==> src/rtl/riscv_datapath.sv <==
// Single-cycle RV32I-style datapath: register file, immediate generator, ALU,
// write-back mux and PC. The control signals come from an external decoder.
module riscv_datapath #(
  parameter int unsigned          DATAWIDTH  = 32,
  parameter logic [DATAWIDTH-1:0] INITIAL_PC = 32'h00400000
) (
  input  logic                 clk,
  input  logic                 rst,
  input  logic [31:0]          instr,
  input  logic                 PCSrc,
  input  logic                 ALUSrc,
  input  logic                 RegWrite,
  input  logic                 MemToReg,
  input  logic [3:0]           ALUCtrl,
  input  logic                 loadPC,
  input  logic [DATAWIDTH-1:0] dReadData,
  output logic [DATAWIDTH-1:0] PC,
  output logic                 Zero,
  output logic [DATAWIDTH-1:0] dAddress,
  output logic [DATAWIDTH-1:0] dWriteData,
  output logic [DATAWIDTH-1:0] WriteBackData
);

  localparam int unsigned DW = DATAWIDTH;

  typedef enum logic [3:0] {
    ALU_AND = 4'b0000,
    ALU_OR  = 4'b0001,
    ALU_ADD = 4'b0010,
    ALU_SLT = 4'b0100,
    ALU_XOR = 4'b0101,
    ALU_SUB = 4'b0110,
    ALU_SRL = 4'b1000,
    ALU_SLL = 4'b1001,
    ALU_SRA = 4'b1010
  } alu_op_e;

  typedef enum logic [6:0] {
    OP_LOAD   = 7'b0000011,
    OP_IMM    = 7'b0010011,
    OP_JALR   = 7'b1100111,
    OP_SYSTEM = 7'b1110011,
    OP_STORE  = 7'b0100011,
    OP_BRANCH = 7'b1100011
  } opcode_e;

  // Instruction fields
  logic [4:0] rs1_addr;
  logic [4:0] rs2_addr;
  logic [4:0] rd_addr;
  logic [6:0] opcode;

  assign rs1_addr = instr[19:15];
  assign rs2_addr = instr[24:20];
  assign rd_addr  = instr[11:7];
  assign opcode   = instr[6:0];

  // funct3/funct7 are decoded upstream into ALUCtrl.
  logic unused_funct3;
  assign unused_funct3 = ^instr[14:12];

  // State
  logic [DW-1:0] pc_q, pc_d;
  logic [DW-1:0] regs_q [32];
  logic [DW-1:0] regs_d [32];

  assign PC = pc_q;

  // Register reads: x0 is hard-wired to zero independently of storage.
  logic [DW-1:0] rs1_data;
  logic [DW-1:0] rs2_data;

  assign rs1_data = (rs1_addr == 5'd0) ? '0 : regs_q[rs1_addr];
  assign rs2_data = (rs2_addr == 5'd0) ? '0 : regs_q[rs2_addr];

  // Immediate generation
  logic [DW-1:0] imm_ext;
  logic [DW-1:0] imm_b_ext;
  logic [12:0]   imm_b;

  assign imm_b     = {instr[31], instr[7], instr[30:25], instr[11:8], 1'b0};
  assign imm_b_ext = {{(DW-13){imm_b[12]}}, imm_b};

  // NOTE: every signal written in an always_comb gets a default on entry so no path leaves it unassigned (which would infer a latch).
  always_comb begin
    imm_ext = '0;
    unique case (opcode)
      OP_LOAD, OP_IMM, OP_JALR, OP_SYSTEM:
        imm_ext = {{(DW-12){instr[31]}}, instr[31:20]};
      OP_STORE:
        imm_ext = {{(DW-12){instr[31]}}, instr[31:25], instr[11:7]};
      OP_BRANCH:
        imm_ext = imm_b_ext;
      default:
        imm_ext = '0;
    endcase
  end

  // ALU
  logic [DW-1:0] op_a;
  logic [DW-1:0] op_b;
  logic [4:0]    shamt;
  logic [DW-1:0] alu_result;

  assign op_a  = rs1_data;
  assign op_b  = ALUSrc ? imm_ext : rs2_data;
  assign shamt = op_b[4:0];

  always_comb begin
    alu_result = '0;
    case (alu_op_e'(ALUCtrl))
      ALU_AND: alu_result = op_a & op_b;
      ALU_OR:  alu_result = op_a | op_b;
      ALU_ADD: alu_result = op_a + op_b;
      ALU_SUB: alu_result = op_a - op_b;
      ALU_SLT: alu_result = {{(DW-1){1'b0}}, ($signed(op_a) < $signed(op_b))};
      ALU_XOR: alu_result = op_a ^ op_b;
      ALU_SRL: alu_result = op_a >> shamt;
      ALU_SLL: alu_result = op_a << shamt;
      ALU_SRA: alu_result = $signed(op_a) >>> shamt;
      default: alu_result = '0;
    endcase
  end

  assign Zero          = (alu_result == '0);
  assign dAddress      = alu_result;
  assign dWriteData    = rs2_data;
  assign WriteBackData = MemToReg ? dReadData : alu_result;

  // Next-state logic for the PC and register file
  always_comb begin
    pc_d = pc_q;
    if (loadPC) begin
      pc_d = PCSrc ? (pc_q + imm_b_ext) : (pc_q + DW'(4));
    end
  end

  always_comb begin
    regs_d = regs_q;
    if (RegWrite && (rd_addr != 5'd0)) begin
      regs_d[rd_addr] = WriteBackData;
    end
  end

  // NOTE: sequential state uses non-blocking assignments so every flop samples pre-edge values regardless of block order.
  // NOTE: the register file is reset here because software relies on all registers reading zero after reset; most memories would not be.
  always_ff @(posedge clk or posedge rst) begin
    if (rst) begin
      pc_q <= INITIAL_PC;
      for (int i = 0; i < 32; i++) begin
        regs_q[i] <= '0;
      end
    end else begin
      pc_q   <= pc_d;
      regs_q <= regs_d;
    end
  end

endmodule

==> config.mk <==
export PLATFORM = asap7
export DESIGN_NAME = riscv_datapath
export DESIGN_NICKNAME = d
export VERILOG_FILES = /design/src/rtl/riscv_datapath.sv
export SDC_FILE = /design/constraint.sdc
export NUM_CORES = 2
export LEC_CHECK = 0
export BUFFER_PORTS_ARGS = -buffer_cell BUFx3_ASAP7_75t_R
export CAP_MARGIN = 15
export CORE_UTILIZATION = 64
export CORNER = BC
export CTS_CLUSTER_DIAMETER = 25
export CTS_CLUSTER_SIZE = 14
export DETAILED_ROUTE_END_ITERATION = 8
export PLACE_DENSITY = 0.92
export SLEW_MARGIN = 10
export SYNTH_ARGS = -nofsm -noshare
export SYNTH_HDL_FRONTEND = slang
export SYNTH_SLANG_ARGS = --single-unit
==> constraint.sdc <==
# times in ps, capacitances in fF
create_clock -name clk -period 3660 [get_ports clk]
set_input_delay 732 -clock clk [delete_from_list [all_inputs] [get_ports clk]]
set_output_delay 732 -clock clk [all_outputs]
set_load 3 [all_outputs]
# == After elaboration in Yosys (flattened, before gate mapping) ==
# Cells that the tools add are included.
# totals
regBits,1056
word_cells,89
output_inout_bits,129
# op_classes
n_eq_ne,14
reduce_logical,8
muxes,16
n_bitwise,6
magnitude_cmp,5
add_sub_neg,4
shift,3
# ops
cell,n
bitwise mux 1024 bit,1
binary-select mux 32 bit (select 5 bit),2
2-to-1 mux 32 bit,10
one-hot mux 32 bit (9 select lines),1
demux 32 bit (select 5 bit),1
one-hot mux 32 bit (3 select lines),1
adder 32 bit,2
"adder 32 x 3 -> 32 bit, second input constant",1
AND 32 bit,1
logical NOT 32 bit,1
less-than comparator 32 bit,1
bitwise OR 32 bit,1
<< shifter 32 x 5 -> 32 bit,1
right shift 32 x 5 -> 32 bit,1
>>> shifter 32 x 5 -> 32 bit,1
subtractor 32 bit,1
XOR 32 bit,1
"equality test 7 bit, second input constant",3
"greater-or-equal comparator 6 bit, second input constant",3
NOT 5 -> 6 bit,3
"equality test 4 x 3 -> 1 bit, second input constant",3
"equality test 4 bit, second input constant",3
logical NOT 5 bit,2
"equality test 7 x 2 -> 1 bit, second input constant",1
9 further kinds,10

# == Logic depth before layout (Yosys ltp) ==
# logic_depth
word_depth,10
mapped_depth,30
depth_no_buf,25

# == Worst setup path after synthesis ==
# Ideal clock, no wire load.
# synth_timing
path_type,in2out
start,input port instr[20]
end,output port Zero
stages,28
n_path_buf,6
setup_slack_ps,1611.5
arrival_time_ps,1316.5
required_time_ps,2928.0
path_cell_list,BUFx4f -> BUFx3 -> BUFx2 -> BUFx3 -> BUFx2 -> OA211x2 -> AOI211x1 -> AOI221x1 -> AOI211x1 -> XNOR2x2 -> BUFx3 -> AO21x1 -> NOR2x1 -> AO21x1 -> AOI22x1 -> AND2x2 -> OA21x2 -> FAx1 -> INVx1 -> AO32x1 -> AOI211x1 -> OA211x2 -> AND4x1 -> AND5x1 -> AND5x1 -> AND5x1 -> AND4x1 -> AND4x1
# synth_via
elab_chain_len,9
# synth_lines
element,line,source
start: declaration,9,"input logic [31:0] instr,"
NOT 5 -> 6 bit (implied by the code),74,assign rs2_data = (rs2_addr == 5'd0) ? '0 : regs_q[rs2_addr];
binary-select mux 32 bit (select 5 bit),74,
2-to-1 mux 32 bit (implied by the code) (2 in series),74,
2-to-1 mux 32 bit,74,
2-to-1 mux 32 bit (*),106,assign op_b = ALUSrc ? imm_ext : rs2_data;
"subtractor 32 bit, or another cell as far along",115,ALU_SUB: alu_result = op_a - op_b;
one-hot mux 32 bit (9 select lines) (*),111,case (alu_op_e'(ALUCtrl))
logical NOT 32 bit (*),125,assign Zero = (alu_result == '0);
end: declaration,18,"output logic Zero,"
# Every way passes the cells marked *; elsewhere a longest branch is shown, timed or not. The select of a mux whose other input is x is not followed.

# == Final worst setup path ==
# layout_timing
start,input port instr[21]
end,output port Zero
# Same word-level chain as after synthesis.

==> implementation parameters <==
Parameter                              Value

Finish
  Fraction of the core area covered by cells at the end of the flow    66.9%
  Fraction of final layout cells with drive strength greater than 1    between 20% and 30%
  Area delta synth->final    4.09%
  Final cell count without fillers    9939
  Leading cell type in the layout, fill and taps excluded    AO21x1_ASAP7_75t_R
  Antenna Diode Count    0
  Net count reported at finish    9624
  Highest-count cells in the layout ignoring fill and taps    AO21x1_ASAP7_75t_R (1395), NOR2x1_ASAP7_75t_R (1122), DFFASRHQNx1_ASAP7_75t_R (1023), TIEHIx1_ASAP7_75t_R (1023), NAND2x1_ASAP7_75t_R (957)

Placed design
  Port Buffer Count    199
  Half-perimeter wire length after placement    22.4 mm
  Total instance count after detailed placement    9844
  Final estimated routing congestion in global placement    roughly 0.7

Pwr
  Lkg Pwr    620 nW
  Worst ir drop on vdd    just over 700 uV
  Pwr dens    1490 mW/mm^2
  Total power consumption of the routed design    1.77 mW

Synthesis
  Leading area contributor after synthesis    DFFASRHQNx1_ASAP7_75t_R
  Synthesized area divided by synthesized cell count    between 0.1 and 0.15 um^2
  Synthesis-stage register bit count    a little over 1000
  Synthesized cell area    approximately 0.0011 mm^2
  Synthesized netlist cell count    roughly 9000
  Seq/Total Area, Yosys    33.9%
  Synthesis Warnings    1
  Commonest register cell after synthesis    DFFASRHQNx1_ASAP7_75t_R
  Area share of the largest cell type after synthesis    33.9%
  Top area cells in the synthesized netlist    DFFASRHQNx1_ASAP7_75t_R (34%), AO21x1_ASAP7_75t_R (11%), NOR2x1_ASAP7_75t_R (8.7%), OA211x2_ASAP7_75t_R (7.3%), NAND2x1_ASAP7_75t_R (7.3%)
  Synth cell types    between 40 and 50
  Post-synth ARST share    between 90% and 100%

Clock tree
  CTS tree    built
  Number of instances resized during post-cts repair    0
  CTS sink cnt    1023
  Post-CTS Repair Setup Buffers    0
  Number of buffers on the longest clock path    3
  Clock slew seen by the registers of the worst setup and hold paths    roughly 12 ps
  Latest clock arrival within the worst-skew pair    89 ps
  Quantity of hold-fixing buffers added after cts    0
  H-tree levels    3
  Number of CTS-inserted buffers    83
  Root buf cell    BUFx8_ASAP7_75t_R

Routing
  Count of TritonRoute iterations in the first routing pass    5
  Post-detailed-routing wire length    ~35 mm
  Violation count after the first detailed-routing iteration    3743
  Number of DRC violations after detailed routing    0
  Vias per Instance    9.52
  Antenna Violating Nets Remaining    0
  Final routed wire length divided by cell count    roughly 3.5 um
  Routed via count    94600

Global route
  Overall track demand over capacity in global routing    20.6%
  Maximum number of pins on one net before global-route repair    146
  Global-route congestion overflow total    0
  Number of global-route vias before repair    between 80000 and 90000
  Global-route wire length before repair    49.6 mm

Timing
  Highest attainable clock frequency    396 MHz
  Final setup viols    0
  Post-Route Hold Slack    53.2 ps
  Worst clock skew    between 10 and 15 ps
  Slew headroom    -10.7%
  Fin crit share    between 60% and 70%
  RSZ-0062 raised after global routing    no
  Hold violation count in the final report    0
  Min cycle time layout    about 2500 ps
  Slew Limit Fails    54
  Setup TNS    0 ps
  Tightest Pin Transition    between 300 and 400 ps

Worst setup path
  Startpoint types    primary input
  Slowest cell on crit path    INVx2_ASAP7_75t_R
  Most repeated library cell on the critical path    BUFx3_ASAP7_75t_R
  Slack of the worst reg-to-reg path    about 2900 ps
  Crit. End Element    output port
  Crit Path Max Fanout    75
  Critical path class    in -> out
  Required time at the worst-slack endpoint    between 2000 and 3000 ps
  Largest stage delay, worst path    roughly 100 ps
  WP data arrival    1791 ps

Floorplanning
  Die Y-Extent    44.3 um
  Die outline width    between 40 and 50 um
  Core box area    0.00178 mm^2
  Initial Util    64.3%
  Area of the die    between 0.0015 and 0.002 mm^2
  I/O pin cnt    204
  Row count    ~160

Status
  Failing checks    slew limit
  Result of the run    complete, but fails checks

Job
  Number of max-cap violations    0

Min path
  Type of the tightest min-delay check    reg -> reg
-- area by class of cell --
cell class | count | area [um^2]
tie cells | 1024 | 44.8
multi-input cells | 6516 | 663
clock inverters | 3 | 0.612
flip-flops and latches | 1023 | 388
repair buffers | 307 | 29.9
well taps | 391 | 11.4
inverters | 589 | 26.0
fillers | 7949 | 589
clock buffers | 86 | 26.0
-- metal layers --
metal | global-route usage (%) | wire length (um) | vias to the layer above
M1 | - | - | 31400
M2 | 42.0 | 7770 | 48900
M3 | 41.6 | 16600 | 12400
M4 | 10.6 | 8410 | 1716
M5 | 7.14 | 2040 | 142
M6 | 0.191 | 175 | 16
M7 | 0.147 | 33 | -
-- cells in the mapped netlist, types with 37 or more instances --
master	n
NAND2x1_ASAP7_75t_R	957
DFFASRHQNx1_ASAP7_75t_R	1023
AO221x1_ASAP7_75t_R	187
OA211x2_ASAP7_75t_R	720
AOI211x1_ASAP7_75t_R	92
OAI21x1_ASAP7_75t_R	135
AOI221x1_ASAP7_75t_R	37
NOR2x1_ASAP7_75t_R	1131
OR3x1_ASAP7_75t_R	219
OR2x2_ASAP7_75t_R	116
AND3x1_ASAP7_75t_R	192
BUFx3_ASAP7_75t_R	105
AOI21x1_ASAP7_75t_R	50
BUFx2_ASAP7_75t_R	730
AND4x1_ASAP7_75t_R	50
INVx1_ASAP7_75t_R	584
XNOR2x2_ASAP7_75t_R	87
OR4x1_ASAP7_75t_R	39
AND2x2_ASAP7_75t_R	321
OA21x2_ASAP7_75t_R	402
AO32x1_ASAP7_75t_R	46
AO21x1_ASAP7_75t_R	1395
-- critical path, delay by kind of cell --
| family | cells | cell delay [ps] |
|---|---|---|
| AOI/OAI and AO/OA | 13 | 337 |
| adders and majority gates | 1 | 21 |
| buffers and inverters | 8 | 331 |
| and+or+nand+nor | 8 | 225 |
-- sequential cells by signal, summed over array words and instances (netlist names) --
register,cells
PC,31
regs_q,992
-- power breakdown --
part	internal (mW)	switching (mW)
registers	0.548	0.131
logic	0.370	0.358
clock network	0.202	0.160
total	1.12	0.650
-- cells by family after synthesis --
logic type	share of synthesized area, %
buffers and inverters	8.10
other	0.00766
adders and majority gates	0.503
and+or+nand+nor	24.1
AOI/OAI and AO/OA	32.0
DFF	33.9
xor gates and xnor gates	1.42
-- worst paths after layout --
check                             from     endpoint  depth (start not counted)
setup / recovery             instr[21]         Zero                         30
hold / removal                   PC[1]        PC[1]                          1
setup reg to reg           regs_q[449]  regs_q[351]                         22
hold reg to reg                  PC[1]        PC[1]                          1
max in group asynchronous          rst   regs_q[54]                          6
min in group asynchronous          rst    regs_q[6]                          2
-- per-stage QoR --
stage          setup slack [ps]  area, um^2
2_1_floorplan               300        1190
3_3_place_gp               1209        1160
3_5_place_dp               1198        1160
4_1_cts                    1212        1190
5_1_grt                    1137        1190
6_report                   1137        1190
Power figures use the tool's default switching activity.
